[src/rtl/ex_alu_unit.sv]
// ex_alu_unit: EX-stage ALU with registered result/zero; shifts run one bit per cycle.
// Define BARREL_SHIFT_EN to build a single-cycle barrel shifter instead (busy tied to 0).

`ifndef ALU_ADD
`define ALU_ADD  4'b0000
`endif
`ifndef ALU_SLL
`define ALU_SLL  4'b0001
`endif
`ifndef ALU_SLT
`define ALU_SLT  4'b0010
`endif
`ifndef ALU_SLTU
`define ALU_SLTU 4'b0011
`endif
`ifndef ALU_XOR
`define ALU_XOR  4'b0100
`endif
`ifndef ALU_SRL
`define ALU_SRL  4'b0101
`endif
`ifndef ALU_OR
`define ALU_OR   4'b0110
`endif
`ifndef ALU_AND
`define ALU_AND  4'b0111
`endif
`ifndef ALU_SUB
`define ALU_SUB  4'b1000
`endif
`ifndef ALU_SRA
`define ALU_SRA  4'b1101
`endif

module ex_alu_unit #(
  parameter int XLEN = 32
) (
  input  logic            clk,
  input  logic            rst,
  input  logic            in_valid,
  input  logic [3:0]      alu_sel,
  input  logic [XLEN-1:0] op_a,
  input  logic [XLEN-1:0] op_b,
  input  logic            flush,
  output logic            busy,
  output logic            out_valid,
  output logic [XLEN-1:0] result,
  output logic            zero
);

  localparam int SW = $clog2(XLEN);

  logic [SW-1:0]   w_shamt;
  logic            w_is_shift;
  logic [XLEN-1:0] w_alu_res;

  logic            r_out_valid;
  logic [XLEN-1:0] r_result;
  logic            r_zero;

  assign w_shamt    = op_b[SW-1:0];
  assign w_is_shift = (alu_sel == `ALU_SLL) || (alu_sel == `ALU_SRL) || (alu_sel == `ALU_SRA);

  // NOTE: every signal written in always_comb gets a default first, so no path can infer a latch.
  always_comb begin
    w_alu_res = '0;
    case (alu_sel)
      `ALU_ADD:  w_alu_res = op_a + op_b;
      `ALU_SUB:  w_alu_res = op_a - op_b;
      `ALU_SLT:  w_alu_res = {{(XLEN-1){1'b0}}, ($signed(op_a) < $signed(op_b))};
      `ALU_SLTU: w_alu_res = {{(XLEN-1){1'b0}}, (op_a < op_b)};
      `ALU_XOR:  w_alu_res = op_a ^ op_b;
      `ALU_OR:   w_alu_res = op_a | op_b;
      `ALU_AND:  w_alu_res = op_a & op_b;
`ifdef BARREL_SHIFT_EN
      `ALU_SLL:  w_alu_res = op_a << w_shamt;
      `ALU_SRL:  w_alu_res = op_a >> w_shamt;
      `ALU_SRA:  w_alu_res = $signed(op_a) >>> w_shamt;
`else
      // Only the shamt==0 case completes here; nonzero shifts go through the SHIFT state.
      `ALU_SLL,
      `ALU_SRL,
      `ALU_SRA:  w_alu_res = op_a;
`endif
      default:   w_alu_res = '0;
    endcase
  end

`ifdef BARREL_SHIFT_EN

  assign busy = 1'b0;

  // NOTE: sequential state uses non-blocking assignments so all registers update together at the edge.
  always_ff @(posedge clk) begin
    if (!rst) begin
      r_result    <= '0;
      r_zero      <= 1'b0;
      r_out_valid <= 1'b0;
    end else if (flush) begin
      r_out_valid <= 1'b0;
    end else begin
      r_out_valid <= in_valid;
      if (in_valid) begin
        r_result <= w_alu_res;
        r_zero   <= (w_alu_res == '0);
      end
    end
  end

`else

  typedef enum logic { S_IDLE, S_SHIFT } state_t;
  typedef enum logic [1:0] { SH_SLL, SH_SRL, SH_SRA } shop_t;

  state_t          r_state;
  shop_t           r_op;
  shop_t           w_sel_op;
  logic [XLEN-1:0] r_acc;
  logic [SW-1:0]   r_cnt;
  logic [XLEN-1:0] w_acc_next;

  assign w_sel_op = (alu_sel == `ALU_SRA) ? SH_SRA :
                    (alu_sel == `ALU_SRL) ? SH_SRL : SH_SLL;

  always_comb begin
    w_acc_next = r_acc;
    case (r_op)
      SH_SLL:  w_acc_next = {r_acc[XLEN-2:0], 1'b0};
      SH_SRL:  w_acc_next = {1'b0, r_acc[XLEN-1:1]};
      SH_SRA:  w_acc_next = {r_acc[XLEN-1], r_acc[XLEN-1:1]};
      default: w_acc_next = r_acc;
    endcase
  end

  // Stall is requested while a shift still has more than one bit to go.
  always_comb begin
    busy = 1'b0;
    if (rst && !flush) begin
      if (r_state == S_SHIFT) busy = (r_cnt > SW'(1));
      else                    busy = in_valid && w_is_shift && (w_shamt != '0);
    end
  end

  // NOTE: sequential state uses non-blocking assignments so all registers update together at the edge.
  always_ff @(posedge clk) begin
    if (!rst) begin
      r_state     <= S_IDLE;
      r_acc       <= '0;
      r_cnt       <= '0;
      r_op        <= SH_SLL;
      r_result    <= '0;
      r_zero      <= 1'b0;
      r_out_valid <= 1'b0;
    end else if (flush) begin
      r_state     <= S_IDLE;
      r_out_valid <= 1'b0;
    end else begin
      case (r_state)
        S_IDLE: begin
          r_out_valid <= 1'b0;
          if (in_valid) begin
            if (w_is_shift && (w_shamt != '0)) begin
              r_acc   <= op_a;
              r_cnt   <= w_shamt;
              r_op    <= w_sel_op;
              r_state <= S_SHIFT;
            end else begin
              r_result    <= w_alu_res;
              r_zero      <= (w_alu_res == '0);
              r_out_valid <= 1'b1;
            end
          end
        end
        S_SHIFT: begin
          r_acc       <= w_acc_next;
          r_cnt       <= r_cnt - SW'(1);
          r_out_valid <= 1'b0;
          if (r_cnt == SW'(1)) begin
            r_result    <= w_acc_next;
            r_zero      <= (w_acc_next == '0);
            r_out_valid <= 1'b1;
            r_state     <= S_IDLE;
          end
        end
        default: r_state <= S_IDLE;
      endcase
    end
  end

`endif

  assign out_valid = r_out_valid;
  assign result    = r_result;
  assign zero      = r_zero;

endmodule

[config.mk]
export PLATFORM = asap7
export DESIGN_NAME = ex_alu_unit
export DESIGN_NICKNAME = d
export VERILOG_FILES = /design/src/rtl/ex_alu_unit.sv
export SDC_FILE = /design/constraint.sdc
export NUM_CORES = 1
export LEC_CHECK = 0
export BUFFER_PORTS_ARGS = -buffer_cell BUFx4_ASAP7_75t_R
export CORE_MARGIN = 3
export CORE_UTILIZATION = 30
export CORNER = TC
export DETAILED_ROUTE_END_ITERATION = 10
export GPL_TIMING_DRIVEN = 0
export PLACE_DENSITY = 0.6
export SLEW_MARGIN = 30
export SYNTH_ARGS = -nofsm -noshare
export SYNTH_HDL_FRONTEND = slang
export SYNTH_SLANG_ARGS = --single-unit
[constraint.sdc]
# times in ps, capacitances in fF
create_clock -name clk -period 520 [get_ports clk]
set_input_delay 104 -clock clk [delete_from_list [all_inputs] [get_ports clk]]
set_output_delay 104 -clock clk [all_outputs]
set_load 0.5 [all_outputs]
# Word level (Yosys, flattened, before mapping)
# Index checks and enable logic that the tools add are counted.
# op_classes
n_reduce_logical	17
eq_ne	16
addsub	3
bitwise	6
order_cmp	3
muxes	28
# ops
cell	n
one-hot mux 32 bit (8 select lines)	1
two-way mux 32 bit	5
one-hot mux 32 bit (2 select lines)	2
one-hot mux 32 bit (3 select lines)	1
logical NOT 32 bit	2
less-than comparator 32 bit	2
adder 32 bit	1
bitwise AND 32 bit	1
OR 32 bit	1
subtractor 32 bit	1
bitwise XOR 32 bit	1
equality test 4 x 3 -> 1 bit, second input constant	4
two-way mux 1 bit	12
two-way mux 5 bit	2
one-hot mux 5 bit (2 select lines)	1
equality test 4 x 2 -> 1 bit, second input constant	2
equality test 4 bit, second input constant	2
AND reduction 4 bit	2
!= test 2 bit, second input constant	3
one-hot mux 1 bit (2 select lines)	3
equality test 5 x 1 -> 1 bit, second input constant	1
greater-than comparator 5 x 1 -> 1 bit, second input constant	1
nonzero test 5 bit	1
subtractor 5 x 1 -> 5 bit, second input constant	1
other kinds (14)	20
# word_totals
output_inout_bits	35
word_cells	80
inputBits	72
reg_bits	74

# Longest topological paths before layout
# Gate-level depths: netlist of run 1.
# depth
word_depth	7
depth_mapped	14
depth_no_buf	14

# Worst setup path before layout of run 1
# No wires, ideal clock.
# synth_timing
kind	in2reg
from	input op_b[0]
to	register r_zero, in the netlist zero
cell_stages	14
setup_time_ps	19.8
path_buffers	1
required_time_ps	500.2
setup_slack_ps	-21.8
arrival_time_ps	522.1
cell_sequence	BUFx2 > AND2x2 > FAx1 > INVx1 > MAJx2 > AOI211x1 > OA31x2 > OR2x2 > XNOR2x2 > AOI221x1 > AND5x1 > AND5x1 > AND5x1 > AO31x2
# synth_between
elab_chain_cells	6
elab_cells_between_ends	16
cone_classes	add/sub (2); order compare (2); eq/ne (1); mux (4); bitwise (3); reduce/logical (4)
# synth_rtl
item	line	source
from (decl)	43	input logic [XLEN-1:0] op_b,
subtractor 32 bit (tied with other cells)	69	`ALU_SUB: w_alu_res = op_a - op_b;
one-hot mux 32 bit (8 select lines)	67	case (alu_sel)
logical NOT 32 bit	169	r_zero <= (w_alu_res == '0);
two-way mux 1 bit	162	if (w_is_shift && (w_shamt != '0)) begin
two-way mux 1 bit	161	if (in_valid) begin
one-hot mux 1 bit (2 select lines)	158	case (r_state)
to (signal assigned)	169	
to (signal assigned)	180	r_zero <= (w_acc_next == '0);
to (decl)	59	logic r_zero;
# Parallel ways exist; a longest one is shown, timed or not. The select of a mux whose other input is x is not followed.
# A chain may end at the register's enable or synchronous reset.

# Final worst setup path of run 1
# layout_timing
from	input op_a[0]
to	register r_zero, in the netlist zero
# layout_between
elab_chain_cells	6
elab_cells_between_ends	12
cone_classes	add/sub (2); order compare (2); mux (4); bitwise (3); reduce/logical (1)
# layout_rtl
item	line	source
from (decl)	42	input logic [XLEN-1:0] op_a,
subtractor 32 bit (tied with other cells)	69	
one-hot mux 32 bit (8 select lines) (*)	67	
logical NOT 32 bit (*)	169	
two-way mux 1 bit (*)	162	
two-way mux 1 bit (*)	161	
one-hot mux 1 bit (2 select lines) (*)	158	
# Mark *: on every way between the ends. The rest lies on a longest branch, timed or not. The select of a mux whose other input is x is not followed.

==> results of run 1 <==
## layout make-up
type / instances / area share (%)
Sequential cell: 74 / 11.5
Clock buffer: 15 / 1.43
Buffer: 123 / 5.16
Multi-Input combinational cell: 1212 / 71.3
Inverter: 118 / 2.80
Tap cell: 174 / 2.71
Timing Repair Buffer: 93 / 5.02
Clock inverter: 1 / 0.0545
## power by group through the flow
stage                     Combinational [mW]  Sequential [mW]  Clock (mW)
final                                  0.374            0.187       0.167
after global routing                   0.387            0.187       0.173
after floorplan                        0.291            0.192           0
after global placement                 0.366            0.193           0
after detailed placement               0.367            0.193           0
after CTS                              0.368            0.187       0.167
## flip-flops by register name, indices dropped and copies added, names as in the netlist
signal and flops:
zero 1, r_state 1, r_op 2, r_acc 32, out_valid 1, result 32, r_cnt 5
## path summary, 6_finish.rpt
path | cells past startpoint | from | slack (ps) | endpoint
hold reg to reg | 1 | result[2] | 59 | result[2]
setup / recovery | 15 | op_a[0] | 7 | zero
hold / removal | 1 | result[2] | 59 | result[2]
setup reg to reg | 9 | r_state | 86 | zero
## cell usage after synthesis, drive strengths merged
cell type and instances:
OA221 2, OAI21 29, NOR3 6, AND4 34, AO21 171, AO221 22
OA22 4, AOI221 15, BUF 124, AO32 51, OR4 13, AOI211 20
AO211 5, OR3 46, AO33 1, NAND2 110, OR5 1, AND3 67
OA21 65, NOR2 86, OA211 98, AOI22 8, XNOR2 37, MAJ 39
DFFHQN 74, OAI22 4, AOI21 40, NAND3 6, OR2 27, AO31 19
XOR2 30, AO22 28, AND5 11, FA 2, OA31 4, INV 118
AND2 111
## routing by layer
layer / wire length [µm] / track usage, % / vias up
M3: 2770 / 15.0 / 1308
M7: 0 / 0 / -
M5: 223 / 1.91 / 2
M2: 2240 / 18.3 / 8897
M4: 771 / 2.00 / 128
M1: - / - / 5795
M6: 0 / 0 / 2
## cells in the final DEF, fill, tap and decap left out, types with 28 or more instances in the layout
cell type / netlist / layout
OA21x2: 65 / 65
BUFx2: 100 / 99
OR3x1: 46 / 46
BUFx4: 2 / 89
NAND2x1: 110 / 110
NOR2x1: 86 / 86
AOI21x1: 40 / 40
XNOR2x2: 34 / 34
DFFHQNx1: 74 / 74
INVx1: 117 / 115
AO32x1: 51 / 51
AND3x1: 66 / 66
OAI21x1: 29 / 29
OA211x2: 98 / 98
AND4x1: 33 / 33
MAJx2: 39 / 39
XOR2x2: 30 / 30
AO21x1: 170 / 170
AO22x1: 28 / 28
AND2x2: 111 / 110
## cell families (layout without fill, tap and decap cells)
family	after synthesis	in the layout
buf+inv	242	350
compound gates	586	586
xor+xnor	67	67
simple gates	518	518
flops	74	74
fa+ha+maj	41	41
## critical path: stages
cell	delay [ps]
BUFx4	29
INVx4	14
AND2x4	20
FAx1	19
INVx1	20
MAJx2	29
AOI211x1	34
OR4x1	47
NAND2x1	15
XNOR2x2	36
AOI221x1	27
AND5x1	47
AND5x1	42
AND5x1	43
AO31x2	24
## repair_timing
| action | in CTS | in global routing |
|---|---|---|
| setup endpoints to repair | 1 | 1 |
| resized for setup | 1 | 3 |
| setup buffers | 0 | 6 |
| pin swaps | 0 | 8 |
## per-stage QoR
stage	instance area, µm²	utilization [%]	hold WS (ps)
after floorplan	170	-	56.3
after CTS	187	33.5	59.7
after global placement	184	33.0	58.6
after detailed placement	184	33.0	59.0
final	187	33.6	58.7
after global routing	187	33.6	61.0
==> results_dict.tcl, run 1 <==
set metrics [dict create \
    yosys-top-cells-area "DFFHQNx1 (13%), AO21x1 (8.8%), OA211x2 (6.7%)" \
    drv_slew 0 \
    ys_seq_area_share_pct 12.7 \
    leakagePower_nw 158 \
    syn_nets 1602 \
    nets 1705 \
    cp.arrival_ps 556 \
    skew_ps 4.29 \
    io_buffers 87 \
    hold_viol 0 \
    num_vias 16132 \
    diodes 0 \
    ctsLongestPathBuffers 2 \
    synthAdderAreaFrac_pct 3.25 \
    ctsHoldBuffers 0 \
    setup_slack_ps 7.46 \
    clkPwrFrac_pct 22.9 \
    dr.pass1.iters 4 \
    wl_per_cell_um 3.32 \
    core_um2 558 \
    hpwl_um 4950 \
    viasPerCell 8.91 \
    pwr-share-seq_pct 25.7 \
    worst_slew_pin_slew_ps 109 \
    clk_latency_ps 56 \
    synthCells 1528 \
    clk_pin_slew_ps 16 \
    grt_pass1_vias 13581 \
    period_share_pct 98.6 \
    die_w_um 29.8 \
    p_int_mw 0.455 \
    yosysUniqueCellTypes 46 \
    areaGrowthSynthToFinish_pct 10.2 \
    start_kind "primary input" \
    pwr_density_cell_nw_per_um2 3880 \
    final-setup-viol-count 0 \
    yosysWarningCount 1 \
    track_usage_pct 7.68 \
    slew_headroom_pct 65.9 \
    synth_comb_area_leader "compound AO/OA/AOI/OAI gates" \
    p_sw_mw 0.272 \
    yosys.area_share.simple_pct 27.8 \
    cts_htree_levels 3 \
    final.setup.tns_ps 0 \
    layout-drive-gt1-share_pct 41.4 \
    total_power_mw 0.727 \
    numCtsBuffers 9 \
    clock_sinks 74 \
    max_freq_mhz 1950 \
    die-area_um2 888 \
    die_y_um 29.8 \
    grt_start_max_net_pins 13 \
    ir_worst_vdd_v 0.00167 \
    worstSetupEndpointType "flip-flop" \
    drt_iter0_drc 422 \
    netSwitchingFraction_pct 37.4 \
    stdcell_count 1810 \
    dp_slack_ps -73.6 \
    crit_fanout 6 \
    grt_overflow 0 \
    antenna_left 0 \
    outcome "finished, final reports clean" \
    row_count 87 \
    hp-class "reg -> reg" \
    dp.cells 1789 \
    tritoncts "done" \
    yosys_register_bits 74 \
    clockRootBuffer "BUFx8" \
    synth_compound_gate_area_share_pct 41.1 \
    synth_top_area_share_pct 12.7 \
    synth-xor-area-share_pct 6.35 \
    power_frac_comb_pct 51.4 \
    required_ps 563 \
    grt_pass1_wl_um 8480 \
    multi_input_area_um2 134 \
    routed_wl_um 6010 \
    syn_area_per_cell_um2 0.111 \
    drc 0 \
    max_cap_viol_count 0 \
    yosysTopAreaCell "DFFHQNx1" \
    syn_area_um2 170 \
    fillers 2774 \
    critPathKind "in -> reg" \
    io_pins 107 \
    layout_min_cycle_time_ps 513 \
    initial_core_util_pct 30.5 \
    globalplace.congestion 0.660 \
    regArea_um2 21.6 \
]
No activity file was read; power rests on OpenSTA's default activity.
==> run 2, diff against run 1 <==
- ABC_AREA: not set -> 1
- PLACE_DENSITY: 0.6 -> 0.59
- clock period: 520 -> 620 ps (I/O delays scaled with it)
==> results_dict.tcl, run 2 <==
set metrics [dict create \
    clk_latency_ps 56 \
    clockRootBuffer "BUFx8" \
    drv_slew 0 \
    core_um2 596 \
    clock_sinks 74 \
    layout_common_cells "INVx1 (274), NOR2x1 (217), NAND2x1 (193)" \
    ctsHoldBuffers 0 \
    synth_compound_gate_area_share_pct 40.4 \
    hold_ws_ps 64.9 \
    globalplace.congestion 0.631 \
    hp-class "reg -> reg" \
    yosys.area_share.simple_pct 30.4 \
    start_kind "primary input" \
    areaGrowthSynthToFinish_pct 9.26 \
    power_frac_comb_pct 52.1 \
    synthCells 1755 \
    drc 0 \
    layout_commonest_cell "INVx1" \
    dr.pass1.iters 4 \
    layout-drive-gt1-share_pct 27.3 \
    grt_overflow 0 \
    netSwitchingFraction_pct 42.3 \
    syn_area_per_cell_um2 0.103 \
    synth_comb_area_leader "compound AO/OA/AOI/OAI gates" \
    p_sw_mw 0.275 \
    ys.flop_type "DFFHQNx1" \
    die_w_um 30.6 \
    yosysWarningCount 1 \
    path_delay_family "buffers and inverters" \
    synthAdderAreaFrac_pct 1.02 \
    layout_min_cycle_time_ps 572 \
    io_pins 107 \
    final.setup.tns_ps 0 \
    ctsResizeCount 0 \
    max_freq_mhz 1750 \
    dp.cells 2015 \
    num_vias 15844 \
    yosysTopAreaCell "DFFHQNx1" \
    period_share_pct 92.3 \
    critPathKind "in -> out" \
    ys_seq_area_share_pct 11.9 \
    worst_slew_pin_slew_ps 136 \
    ctsLongestPathBuffers 2 \
    viasPerCell 7.80 \
    track_usage_pct 7.58 \
    antenna_left 0 \
    leakagePower_nw 168 \
    die-area_um2 935 \
    yosys_register_bits 74 \
    syn_nets 1829 \
    outcome "finished, final reports clean" \
    required_ps 496 \
    skew_ps 3.04 \
    cp.arrival_ps 448 \
    max_cap_viol_count 0 \
    tritoncts "done" \
    grtUsagem4_pct 2.62 \
    yosys-top-cells-area "DFFHQNx1 (12%), OAI21x1 (11%), NOR2x1 (10%)" \
    grtUsagem2_pct 16.6 \
    grt_pass1_vias 14026 \
    grt_start_max_net_pins 14 \
    die_y_um 30.6 \
    synth_common_cells "INVx1 (274), NOR2x1 (217), NAND2x1 (193)" \
    routed_wl_um 6080 \
    clkPwrFrac_pct 24.1 \
    slew_headroom_pct 57.4 \
    synth-xor-area-share_pct 5.23 \
    drt_iter0_drc 224 \
    yosysMostFrequentCell "INVx1" \
    final-setup-viol-count 0 \
    cpPeakStageDelay_ps 42 \
    utilization_pct 33.3 \
    wl_per_cell_um 2.99 \
    stdcell_count 2031 \
    grt_pass1_wl_um 8600 \
    io_buffers 80 \
    row_count 90 \
    path_cells "BUFx4, INVx1, NAND2x1, INVx1, NAND2x1, AO21x1, AND2x2, NOR2x1, BUFx2, BUFx2, AND3x1, BUFx4" \
    crit_fanout 10 \
    async_flop_share_pct 0 \
    nets 1920 \
    yosysUniqueCellTypes 43 \
    numCtsBuffers 9 \
    p_int_mw 0.375 \
    cp_slowest_cell "BUFx2" \
    synth_top_area_share_pct 11.9 \
    worstSetupEndpointType "output pin" \
    hold_viol 0 \
    pwr_density_cell_nw_per_um2 3280 \
    diodes 0 \
    total_power_mw 0.650 \
    top_usage_layer "M2" \
    post-cts-setup-buffers 0 \
    rsz0062_at_grt "false" \
    clk_pin_slew_ps 17 \
    pwr-share-seq_pct 23.8 \
    ir_worst_vdd_v 0.00141 \
    cts_htree_levels 3 \
    critical_path_buf_inv_count 6 \
    initial_core_util_pct 30.4 \
    syn_area_um2 181 \
    hpwl_um 5280 \
    globalRoutem3Util_pct 14.9 \
]
-- run 2: changes by cell type after synthesis, moves of 56 or more --
cell	previous run	this run
INVx1	117	274
AO21x1	170	102
OA21x2	65	121
OA211x2	98	25
AOI21x1	40	153
NOR2x1	86	217
OAI21x1	29	170
NAND2x1	110	193
-- run 2: worst register-to-register path, stage by stage (launching register included) --
cell and delay [ps]:
DFFHQNx1 62, AND2x2 36, BUFx2 43, BUFx2 53, AOI22x1 30, OA21x2 31, AND5x1 44, AND4x1 34
NOR2x1 14, AOI21x1 13
-- run 2: per-layer routing --
layer / share of wire (%) / up-vias / routed length, µm
M1: - / 5963 / -
M2: 35 / 8573 / 2150
M3: 46 / 1148 / 2810
M4: 13 / 158 / 788
M5: 5.4 / 2 / 329
M6: 0 / 0 / 0
M7: 0 / - / 0
-- run 2: kinds of logic after synthesis --
family	count (synthesis)
AO/OA/AOI/OAI	649
AND/OR/NAND/NOR	590
buffers and inverters	370
flip-flops	74
XOR/XNOR	59
adder cells (fa/ha/maj)	13
-- run 2: final cells by class --
cell class / count / area (µm²)
repair buffers: 80 / 8.16
inverters: 286 / 12.7
plain buffers: 84 / 7.42
clock inverters: 2 / 0.394
multi-input cells: 1311 / 140
fillers: 2995 / 398
well taps: 180 / 5.25
flip-flops and latches: 74 / 21.6
clock buffers: 14 / 2.97
-- run 2: path summary, 6_finish.rpt --
| kind | to | from | cells past startpoint | slack [ps] |
|---|---|---|---|---|
| max | busy | alu_sel[1] | 12 | 48 |
| max reg2reg | zero | r_op[0] | 9 | 249 |
| min reg2reg | r_cnt[4] | r_cnt[4] | 1 | 65 |
| min | r_cnt[4] | r_cnt[4] | 1 | 65 |
-- run 2: metrics by stage --
stage | instance area, µm² | setup WS [ps]
6_report | 198 | 47.5
5_1_grt | 198 | 31.6
3_3_place_gp | 195 | 47.1
2_1_floorplan | 181 | 154
4_1_cts | 198 | 46.4
3_5_place_dp | 195 | 46.1
-- run 2: power by group through the flow --
stage          Clock, mW  Sequential [mW]  Combinational, mW
2_1_floorplan          0            0.159              0.272
3_3_place_gp           0            0.160              0.334
3_5_place_dp           0            0.160              0.336
4_1_cts            0.158            0.155              0.337
5_1_grt            0.163            0.155              0.352
6_report           0.157            0.155              0.339
